<file path="src/rtl/fetch_ctrl.sv">
// ---------------------------------------------------------------------------
// fetch_ctrl -- instruction-fetch sequencer for the IF stage.
//
// Drives the fetch PC and request to instruction memory, sequencing through
// IDLE -> FETCH -> (HOLD) and into FLUSH on any redirect.
//
// Parameters:
//   RESET_PC        PC value loaded on reset
// Ports:
//   clk             sole clock, rising edge
//   rst_n           asynchronous active-low reset
//   stall_in        downstream (ID/MEM) busy
//   redirect_valid  branch/jump taken this cycle
//   redirect_target new fetch address (low two bits forced to zero)
//   imem_ready      instruction memory returns data this cycle
//   imem_req        fetch request to instruction memory
//   pc              current fetch address
//   pc_stall        high whenever pc is not written this cycle
//   fetch_valid     instruction at pc valid for IF/ID capture
//   if_flush        flush IF/ID register
//   misalign_err    sticky: an accepted redirect had target[1:0] != 0
//   fetch_state     FSM state (IDLE=0, FETCH=1, HOLD=2, FLUSH=3)
//   stall_cycles    (FETCH_CTRL_PERF_EN) saturating count of stalled cycles
//   redirect_count  (FETCH_CTRL_PERF_EN) saturating count of redirects
//
// Optional feature macro: FETCH_CTRL_PERF_EN adds the two counter outputs.
// ---------------------------------------------------------------------------
module fetch_ctrl #(
    parameter logic [31:0] RESET_PC = 32'h0000_0000
) (
    input  logic        clk,
    input  logic        rst_n,
    input  logic        stall_in,
    input  logic        redirect_valid,
    input  logic [31:0] redirect_target,
    input  logic        imem_ready,
    output logic        imem_req,
    output logic [31:0] pc,
    output logic        pc_stall,
    output logic        fetch_valid,
    output logic        if_flush,
    output logic        misalign_err,
    output logic [1:0]  fetch_state
`ifdef FETCH_CTRL_PERF_EN
    ,
    output logic [31:0] stall_cycles,
    output logic [31:0] redirect_count
`endif
);

    localparam logic [1:0] S_IDLE  = 2'd0;
    localparam logic [1:0] S_FETCH = 2'd1;
    localparam logic [1:0] S_HOLD  = 2'd2;
    localparam logic [1:0] S_FLUSH = 2'd3;

    logic [1:0]  state;
    logic [1:0]  state_nxt;
    logic [31:0] pc_nxt;
    logic        pc_wr;
    logic        redirect_acc;

    // A redirect is only accepted outside reset, so nothing moves while
    // rst_n is low even if redirect_valid is asserted.
    assign redirect_acc = rst_n & redirect_valid;

    always_comb begin
        state_nxt   = state;
        pc_nxt      = pc;
        pc_wr       = 1'b0;
        imem_req    = 1'b0;
        fetch_valid = 1'b0;
        if_flush    = 1'b0;
        case (state)
            S_IDLE: begin
                state_nxt = S_FETCH;
            end
            S_FETCH: begin
                imem_req = 1'b1;
                if (imem_ready) begin
                    fetch_valid = 1'b1;
                    if (stall_in) begin
                        state_nxt = S_HOLD;
                    end else begin
                        pc_wr  = 1'b1;
                        pc_nxt = pc + 32'd4;
                    end
                end
            end
            S_HOLD: begin
                fetch_valid = 1'b1;
                if (!stall_in) begin
                    pc_wr     = 1'b1;
                    pc_nxt    = pc + 32'd4;
                    state_nxt = S_FETCH;
                end
            end
            default: begin
                if_flush  = 1'b1;
                state_nxt = S_FETCH;
            end
        endcase
        // Redirect overrides everything: returning data is dropped.
        if (redirect_acc) begin
            fetch_valid = 1'b0;
            pc_wr       = 1'b1;
            pc_nxt      = {redirect_target[31:2], 2'b00};
            state_nxt   = S_FLUSH;
        end
        if (!rst_n) begin
            imem_req    = 1'b0;
            fetch_valid = 1'b0;
            if_flush    = 1'b0;
            pc_wr       = 1'b0;
        end
    end

    assign pc_stall    = ~pc_wr;
    assign fetch_state = state;

    always_ff @(posedge clk or negedge rst_n) begin
        if (!rst_n) begin
            state        <= S_IDLE;
            pc           <= RESET_PC;
            misalign_err <= 1'b0;
        end else begin
            state <= state_nxt;
            pc    <= pc_nxt;
            if (redirect_valid && (redirect_target[1:0] != 2'b00)) begin
                misalign_err <= 1'b1;
            end
        end
    end

`ifdef FETCH_CTRL_PERF_EN
    always_ff @(posedge clk or negedge rst_n) begin
        if (!rst_n) begin
            stall_cycles   <= '0;
            redirect_count <= '0;
        end else begin
            if (pc_stall && (stall_cycles != '1)) begin
                stall_cycles <= stall_cycles + 32'd1;
            end
            if (redirect_valid && (redirect_count != '1)) begin
                redirect_count <= redirect_count + 32'd1;
            end
        end
    end
`endif

endmodule

</file>
<file path="config.mk">
export PLATFORM = ihp-sg13g2
export DESIGN_NAME = fetch_ctrl
export DESIGN_NICKNAME = d
export VERILOG_FILES = /design/src/rtl/fetch_ctrl.sv
export SDC_FILE = /design/constraint.sdc
export NUM_CORES = 1
export LEC_CHECK = 0
export ABC_AREA = 1
export BUFFER_PORTS_ARGS = -buffer_cell sg13g2_buf_2
export CAP_MARGIN = 0
export CELL_PAD_IN_SITES_DETAIL_PLACEMENT = 1
export CELL_PAD_IN_SITES_GLOBAL_PLACEMENT = 2
export CORE_ASPECT_RATIO = 1.2
export CORE_MARGIN = 18
export CORE_UTILIZATION = 27
export CTS_CLUSTER_SIZE = 8
export DETAILED_ROUTE_END_ITERATION = 7
export PLACE_DENSITY = 0.79
export SKIP_LAST_GASP = 1
export SLEW_MARGIN = 15
export SYNTH_ARGS = -nofsm -noshare
export SYNTH_HDL_FRONTEND = slang
export SYNTH_SLANG_ARGS = --single-unit
</file>
<file path="constraint.sdc">
create_clock -name clk -period 2.08 [get_ports clk]
set_input_delay 0.624 -clock clk [delete_from_list [all_inputs] [get_ports clk]]
set_output_delay 0.624 -clock clk [all_outputs]
set_load 0.05 [all_outputs]
</file>
==> reports/metrics.cfg, run 1 <==
[cts]
cts_root_buf=buf_4
numCtsBuffers=9
cts_tree=built
h-tree-depth=3
clock_path_buffers=2
clk_latency_ns=0.24
cts_hold_buf=0
clkSinkCount=33
clk_pin_slew_ns=0.05

[timing]
setup_viol=4
finalCritPeriodShare_pct=105
drv_fanout=0
tightest_slew_ns=0.243
fin_crit_ns=2.18
hold_ws_ns=0.293
skew_ns=0.00764
timing.fmax_mhz=460
slew_viol_final=0
slew_headroom_pct=90.3
rsz0062_at_grt=true
finalWorstSetupSlack_ns=-0.0954
finalHoldViolations=0

[die]
taps=0
die_x_um=140
start_util_pct=28.1
rows=32
dieArea_um2=22700
die_h_um=161
num_io_pins=76
core_area_um2=12600

[power]
ir_drop_mv=6.37
total_leakage_power_nw=479
p_per_area_nw_per_um2=631

[global_route]
grt_pass1_wl_mm=15.1
grt_max_degree=9
overflow=0
track_usage_pct=6.00
grt_pass1_vias=2317
antenna_found_initial=0

[detailed_routing]
drt_iter0_markers=87
wl_mm=9.55
drt-pass1-iter-count=4
wl_per_cell_um=24.4
drc=0
vias=2090
ant_nets=0
metal2Wirelength_mm=5.36
wl_metal3_mm=4.14
metal4_length_um=50
via_per_inst=5.35

[critical_path]
path_max_fanout=3
cp-start-kind=flip-flop
required_ns=2.18
endpoint_kind=flip-flop
arrival_ns=2.28
reg2reg_depth=18
critPathKind=reg2reg
r2r_setup_slack_ns=-0.1

[status]
outcome=complete, but fails checks
violations=setup timing

[worst_hold_path]
hold_path_depth=1
hold_class=reg2reg

[final_layout]
diodes=0
drive_gt1_share_pct=27.9
fin_util_pct=37.0
final_nets=423
post-route-cell-area_um2=4660
nFillCells=973
regArea_um2=1620
multiInputGateArea_um2=1550
synthToLayoutAreaGrowth_pct=31.8

[synthesis]
synth.distinct_cells=19
synth-seq-cells=33
yosys_warnings=1
ys_seq_area_share_pct=45.8
syn-mean-instance-area_um2=13.3
synth_cells=266
netlist_area_um2=3530

[placed_design]
gp_congestion=0.480
hpwl_mm=7.73
placed_area_um2=4390
portBuffers=73

[flow_run]
drv_cap=0

through the flow:
step	worst slack (ns)	TNS (ns)	std cells	power, mW
5_1_grt	-0.316	-1.50	391	3.12
4_1_cts	-0.0440	-0.100	396	2.96
2_1_floorplan	-0.280	-1.05	267	2.18
6_report	-0.0954	-0.229	391	2.94
3_5_place_dp	-0.0677	-0.200	366	2.60
3_3_place_gp	0.0456	0	366	2.58
cell type report:
class | count | share of cell area, %
flip-flops and latches | 33 | 34.9
multi-input cells | 168 | 33.3
tie cells | 2 | 0.312
clock buffers | 9 | 2.80
clock inverters | 7 | 0.818
repair buffers | 121 | 21.8
inverters | 51 | 6.12
registers in the layout, indices dropped and copies added (netlist names):
name / flops
fetch_state: 2
pc: 30
misalign_err: 1
final timing paths:
path | end | from
worst max-delay path | pc[30] | pc[3]
max in group asynchronous | pc[11] | rst_n
worst max register to register | pc[30] | pc[3]
worst min-delay path | misalign_err | misalign_err
worst min register to register | misalign_err | misalign_err
min in group asynchronous | misalign_err | rst_n
layer usage:
metal	share of wire, %	track usage, %	vias to the layer above
Metal1	-	-	1150
Metal2	56	15.7	932
Metal3	43	9.08	8
Metal4	0.52	0	0
Metal5	0	0	-
cells in the final DEF (no fill, tap or decap), types with 8 or more instances in the layout:
master,n
a22oi_1,24
nor2_1,17
buf_1,46
nand2_2,8
buf_4,9
a21oi_1,31
buf_2,75
inv_1,54
nand2_1,36
nand3_1,24
dfrbpq_1,29
where the power goes:
part           internal, mW  switching, mW  total, mW
Combinational         0.368          0.896       1.26
Clock                 0.168          0.171      0.340
Sequential             1.20          0.137       1.34
timing repair:
item | CTS | global route
hold endpoints to repair | 0 | 0
resized for setup | 5 | 8
endpoints found under the setup margin | 4 | 13
pin swaps | 2 | 6
setup buffers | 14 | 5
gates cloned | 0 | 0
worst max-delay path, cell delays in order, from the launching register on:
cell	delay (ns)
dfrbpq_2	0.19
nand2_2	0.06
nor3_2	0.08
nand4_1	0.16
nor3_2	0.12
nand4_1	0.15
nor3_2	0.11
nand4_1	0.11
buf_2	0.11
nor3_2	0.09
nand4_1	0.15
nor3_2	0.12
nand3_1	0.16
buf_1	0.11
nor2_2	0.08
nand2_2	0.06
nand2_2	0.03
nand3_1	0.07
a22oi_1	0.08
cell families (layout without fill, tap and decap cells):
| family | after synthesis | count (layout) | share of synthesized area (%) |
|---|---|---|---|
| and+or+nand+nor | 104 | 104 | 25.2 |
| buffers and inverters | 64 | 188 | 11.0 |
| other | 1 | 2 | 0.205 |
| AOI/OAI and AO/OA | 64 | 64 | 17.9 |
| DFF | 33 | 33 | 45.8 |
cells in the mapped netlist (all sizes together):
cell type | n | area [µm²]
nand4 | 4 | 43.5
dfrbpq | 33 | 1620
inv | 51 | 278
nor3 | 10 | 134
nand2 | 44 | 330
nand2b | 1 | 9.07
a221oi | 1 | 14.5
buf | 13 | 111
a21oi | 31 | 281
a21o | 1 | 12.7
nor2 | 20 | 145
o21ai | 7 | 63.5
tielo | 1 | 7.26
nor2b | 1 | 9.07
a22oi | 24 | 260
nand3 | 24 | 218
(Power assumes the default switching activity.)
==> run 2, diff against run 1 <==
--- a/config.mk
+++ b/config.mk
@@ -15,7 +15,8 @@
 export CORE_UTILIZATION = 27
 export CTS_CLUSTER_SIZE = 8
 export DETAILED_ROUTE_END_ITERATION = 7
-export PLACE_DENSITY = 0.79
+export PLACE_DENSITY = 0.82
+export SETUP_SLACK_MARGIN = 0.15
 export SKIP_LAST_GASP = 1
 export SLEW_MARGIN = 15
 export SYNTH_ARGS = -nofsm -noshare
==> reports/metrics.cfg, run 2 (same netlist as run 1, synthesis figures left out) <==
[detailed_routing]
metal2Wirelength_mm=5.57  ; +4.0%
drt-pass1-iter-count=4  ; unchanged
via_per_inst=5.36  ; +0.31%
wl_mm=9.91  ; +3.8%
vias=2150  ; +2.9%
ant_nets=0  ; unchanged
drt_iter0_markers=84  ; -3.4%
wl_metal3_mm=4.19  ; +1.1%
wl_per_cell_um=24.7  ; +1.2%
metal4_length_um=151  ; +200%
drc=0  ; unchanged

[die]
rows=32  ; unchanged
die_x_um=140  ; unchanged
core_area_um2=12600  ; unchanged
die_h_um=161  ; unchanged
dieArea_um2=22700  ; unchanged
num_io_pins=76  ; unchanged
start_util_pct=28.1  ; unchanged
taps=0  ; unchanged

[critical_path]
cpMostUsedCell=nor3_2
endpoint_kind=flip-flop
critical_path.max_stage_delay_ns=0.20  ; about the same
crit_buf_inv=4  ; +2
slowest_stage=dfrbpq_2
critical-path-top-delay-family=simple AND/OR/NAND/NOR gates
cp_cell_sequence=nand2_2 > nor3_2 > nand4_1 > nor3_2 > nand4_1 > nor3_2 > nand4_1 > buf_2 > nor3_2 > nand4_1 > nor3_2 > nand3_1 > buf_4 > buf_1 > nor2_2 > inv_2 > nand2_1 > nand3_1 > a22oi_1
cp-start-kind=flip-flop
path_max_fanout=3  ; unchanged
required_ns=2.18  ; about the same
critPathKind=reg2reg
arrival_ns=2.24  ; -0.04 ns

[placed_design]
hpwl_mm=8.18  ; +5.8%
portBuffers=73  ; unchanged
gp_congestion=0.490  ; +2.1%

[cts]
numCtsBuffers=9  ; unchanged
cts_root_buf=buf_4
cts_tree=built
clkSinkCount=33  ; unchanged
clock_path_buffers=2  ; unchanged
clk_latency_ns=0.23  ; about the same
clk_pin_slew_ns=0.04  ; about the same
h-tree-depth=3  ; unchanged

[timing]
finalCritPeriodShare_pct=103  ; -1.7 points
fin_crit_ns=2.14  ; -0.0348 ns
finalHoldViolations=0  ; unchanged
rsz0062_at_grt=true
tightest_slew_ns=0.261  ; +0.0178 ns
drv_fanout=0  ; unchanged
slew_viol_final=0  ; unchanged
skew_ns=0.00581  ; -0.00183 ns
finalWorstSetupSlack_ns=-0.0606  ; +0.0348 ns
timing.fmax_mhz=467  ; +1.6%
setup_viol=5  ; +1
hold_ws_ns=0.288  ; -0.00554 ns
setup_tns_ns=-0.171  ; +0.0575 ns
slew_headroom_pct=89.6  ; -0.71 points

[final_layout]
largest_register_ffs=30  ; unchanged
regMostFlops=pc
synthToLayoutAreaGrowth_pct=34.3
mostFrequentLayoutCells=buf_2, buf_1, inv_1
drive_gt1_share_pct=28.2  ; +0.30 points
diodes=0  ; unchanged
final_common_cell=buf_2
final_nets=433  ; +2.4%

[power]
total_leakage_power_nw=469  ; -1.9%
power_mw=2.95  ; +0.44%
p_per_area_nw_per_um2=622  ; -1.4%
ir_drop_mv=6.25  ; -1.8%

[global_route]
track_usage_pct=6.16  ; +0.16 points
antenna_found_initial=0  ; unchanged
overflow=0  ; unchanged
grt_max_degree=9  ; unchanged
grt_pass1_wl_mm=15.5  ; +2.1%
grt_pass1_vias=2269  ; -2.1%

[flow_run]
drv_cap=0  ; unchanged

[worst_hold_path]
hold_class=reg2reg

[status]
outcome=complete, but fails checks
violations=setup timing

[run 2: cell types whose count changed in the layout (fill, tap and decap cells not counted)]
cell / delta
buf_2: +1
inv_2: +1
buf_4: +1
a21oi_2: +1
a21oi_1: -1
inv_1: -1
buf_1: +8
[run 2: power breakdown]
part	switching, mW	total [mW]	internal, mW
registers	0.138	1.34	1.20
clock network	0.170	0.339	0.168
logic	0.904	1.28	0.373
total	1.21	2.95	1.74
[run 2: path summary, 6_finish.rpt]
check,start,endpoint,slack [ns],cells past startpoint
min in group asynchronous,rst_n,fetch_state[1],0.88,2
setup reg to reg,pc[3],pc[29],-0.06,19
max in group asynchronous,rst_n,pc[12],0.63,5
hold reg to reg,misalign_err,misalign_err,0.29,1
hold / removal,misalign_err,misalign_err,0.29,1
setup / recovery,pc[3],pc[29],-0.06,19
[run 2: layout make-up]
type                       count  area [µm²]
fill                         979        7850
sequential                    33        1620
multi-input combinational    168        1560
timing repair buffer         131        1100
inverter                      51         287
clock buffer                   9         131
clock inverter                 7        38.1
tie                            2        14.5
[run 2: stage by stage]
step	instances	setup slack, ns	util, %	area [µm²]
6_report	401	-0.0606	37.7	4750
5_1_grt	401	-0.299	37.7	4750
4_1_cts	397	-0.0690	37.2	4690
3_5_place_dp	371	-0.0853	35.2	4430
3_3_place_gp	371	0.0680	35.2	4430
2_1_floorplan	267	-0.280	-	3550
[run 2: what timing repair did]
item,4_1_cts,5_1_grt
hold endpoints to repair,0,0
hold buffers,0,0
pin swaps,6,8
gates resized for setup,7,8
setup endpoints to repair,6,10
setup buffers,10,4
[run 2: layer usage]
layer   track usage, %  part of all wire [%]
Metal2            16.2                    56
Metal4           0.102                   1.5
Metal3            9.14                    42
Metal5               0                     0
==> run 3, diff against run 2 <==
--- a/config.mk
+++ b/config.mk
@@ -6,15 +6,15 @@
 export NUM_CORES = 1
 export LEC_CHECK = 0
 export ABC_AREA = 1
-export BUFFER_PORTS_ARGS = -buffer_cell sg13g2_buf_2
 export CAP_MARGIN = 0
 export CELL_PAD_IN_SITES_DETAIL_PLACEMENT = 1
 export CELL_PAD_IN_SITES_GLOBAL_PLACEMENT = 2
 export CORE_ASPECT_RATIO = 1.2
-export CORE_MARGIN = 18
-export CORE_UTILIZATION = 27
+export CORE_MARGIN = 30
+export CORE_UTILIZATION = 33
 export CTS_CLUSTER_SIZE = 8
 export DETAILED_ROUTE_END_ITERATION = 7
+export DONT_BUFFER_PORTS = 1
 export PLACE_DENSITY = 0.82
 export SETUP_SLACK_MARGIN = 0.15
 export SKIP_LAST_GASP = 1
==> reports/metrics.cfg, run 3 (same netlist as run 1, synthesis figures left out) <==
[power]
switching_share_pct=42.1  ; +1.1 points
total_leakage_power_nw=354  ; -25%
clockPowerShare_pct=12.3  ; +0.8 points
ir_drop_mv=5.17  ; -17%
intPower_mw=1.62  ; -6.8%
power_frac_seq_pct=57.0  ; +12 points
p_per_area_nw_per_um2=651  ; +4.5%
p_sw_mw=1.18  ; -2.6%
comb_power_share_pct=30.7  ; -13 points
power_mw=2.80  ; -5.0%

[critical_path]
cpMostUsedCell=buf_1
cp-start-kind=flip-flop
critPathKind=reg2reg
required_ns=2.18  ; about the same
critical_path.max_stage_delay_ns=0.20  ; about the same
endpoint_kind=flip-flop
slowest_stage=dfrbpq_2
path_max_fanout=2  ; -1
arrival_ns=2.55  ; +0.31 ns

[final_layout]
post-route-cell-area_um2=4310  ; -9.2%
fin_cells=355  ; -11%
nFillCells=796  ; -19%
regMostFlops=pc
drive_gt1_share_pct=14.9  ; -13 points
diodes=0  ; unchanged
synthToLayoutAreaGrowth_pct=22.0
final_common_cell=buf_1
largest_register_ffs=30  ; unchanged
final_nets=387  ; -11%
mostFrequentLayoutCells=buf_1, inv_1, nand2_1

[cts]
h-tree-depth=3  ; unchanged
clkSinkCount=33  ; unchanged
clock_path_buffers=2  ; unchanged
cts_hold_buf=0  ; unchanged
cts_root_buf=buf_4
cts_tree=built
numCtsBuffers=9  ; unchanged
clk_pin_slew_ns=0.04  ; about the same
clk_latency_ns=0.23  ; about the same

[detailed_routing]
metal2Wirelength_mm=6.05  ; +8.5%
wl_per_cell_um=30.0  ; +21%
wl_metal3_mm=4.38  ; +4.5%
vias=2007  ; -6.7%
ant_nets=0  ; unchanged
wl_mm=10.7  ; +7.5%
metal4_length_um=227  ; +50%
drt-pass1-iter-count=4  ; unchanged
drc=0  ; unchanged
via_per_inst=5.65  ; +5.4%
drt_iter0_markers=78  ; -7.1%

[timing]
tightest_slew_ns=0.312  ; +0.0511 ns
finalHoldViolations=0  ; unchanged
drv_fanout=0  ; unchanged
rsz0062_at_grt=true
timing.fmax_mhz=409  ; -12%
fin_crit_ns=2.45  ; +0.306 ns
finalCritPeriodShare_pct=118  ; +15 points
slew_headroom_pct=87.6  ; -2.0 points
skew_ns=0.00660  ; +0.000787 ns
finalWorstSetupSlack_ns=-0.366  ; -0.306 ns
slew_viol_final=0  ; unchanged
setup_viol=10  ; +5

[die]
die_h_um=173  ; +7.5%
core_area_um2=10300  ; -18%
die_x_um=154  ; +10%
num_io_pins=76  ; unchanged
start_util_pct=34.3  ; +6.2 points
rows=29  ; -9.4%
dieArea_um2=26800  ; +18%
taps=0  ; unchanged

[placed_design]
post-place-ws_ns=-0.0867  ; -0.00138 ns
placed_area_um2=3790  ; -14%
gp_congestion=0.518  ; +5.6%
hpwl_mm=7.90  ; -3.4%
portBuffers=0  ; -100%
dp_cells=302  ; -19%

[flow_run]
drv_cap=0  ; unchanged

[worst_hold_path]
hold_class=reg2reg

[global_route]
antenna_found_initial=0  ; unchanged
overflow=0  ; unchanged
grt_pass1_vias=2043  ; -10%
grt_max_degree=37  ; +28
grt_pass1_wl_mm=15.1  ; -2.3%
track_usage_pct=5.30  ; -0.86 points

[status]
outcome=complete, but fails checks
violations=setup timing

## run 3: per-layer routing
metal	GRT usage [%]	up-vias	part of all wire [%]
Metal1	-	1079	-
Metal2	13.7	894	57
Metal3	7.97	34	41
Metal5	0	-	0
Metal4	0.199	0	2.1
## run 3: final timing paths
| path | end | from | depth (start not counted) | slack, ns |
|---|---|---|---|---|
| min in group asynchronous | pc[7] | rst_n | 0 | 0.49 |
| setup reg to reg | pc[10] | pc[2] | 28 | -0.37 |
| setup / recovery | pc[10] | pc[2] | 28 | -0.37 |
| max in group asynchronous | pc[18] | rst_n | 0 | 1.56 |
| hold reg to reg | pc[15] | pc[15] | 2 | 0.36 |
| hold / removal | pc[15] | pc[15] | 2 | 0.36 |
## run 3: per-stage QoR
step | util (%) | TNS (ns) | hold slack (ns)
final | 41.8 | -2.01 | 0.359
after global routing | 41.8 | -4.20 | 0.380
after CTS | 40.4 | -0.334 | 0.363
after detailed placement | 36.8 | -0.272 | 0.350
after global placement | 36.8 | 0 | 0.336
after floorplan | - | -1.05 | 0.373
## run 3: critical path, delay by kind of cell (launching register included)
family	cells	cell delay, ns
AOI/OAI and AO/OA	2	0.14
buffers and inverters	21	1.52
DFF	1	0.20
and+or+nand+nor	5	0.47
## run 3: area by class of cell
type                    instances  area (µm²)  share of cell area [%]
clock buffers                   9         131                    3.03
clock inverters                 7        38.1                   0.884
inverters                      51         287                    6.65
multi-input cells             168        1570                    36.4
flip-flops and latches         33        1630                    37.7
tie cells                       2        14.5                   0.337
repair buffers                 85         646                    15.0
## run 3: what timing repair did
item / CTS / global route
setup buffers: 26 / 11
resized for setup: 6 / 23
pin swaps: 3 / 12
endpoints found under the setup margin: 8 / 15
## run 3: power groups by stage
| stage | clock network (mW) | logic (mW) | registers [mW] |
|---|---|---|---|
| 6_report | 0.344 | 0.862 | 1.60 |
| 5_1_grt | 0.384 | 0.954 | 1.64 |
| 4_1_cts | 0.355 | 0.841 | 1.62 |
| 3_5_place_dp | 0 | 0.825 | 1.62 |
| 3_3_place_gp | 0 | 0.806 | 1.62 |
| 2_1_floorplan | 0 | 0.434 | 1.74 |
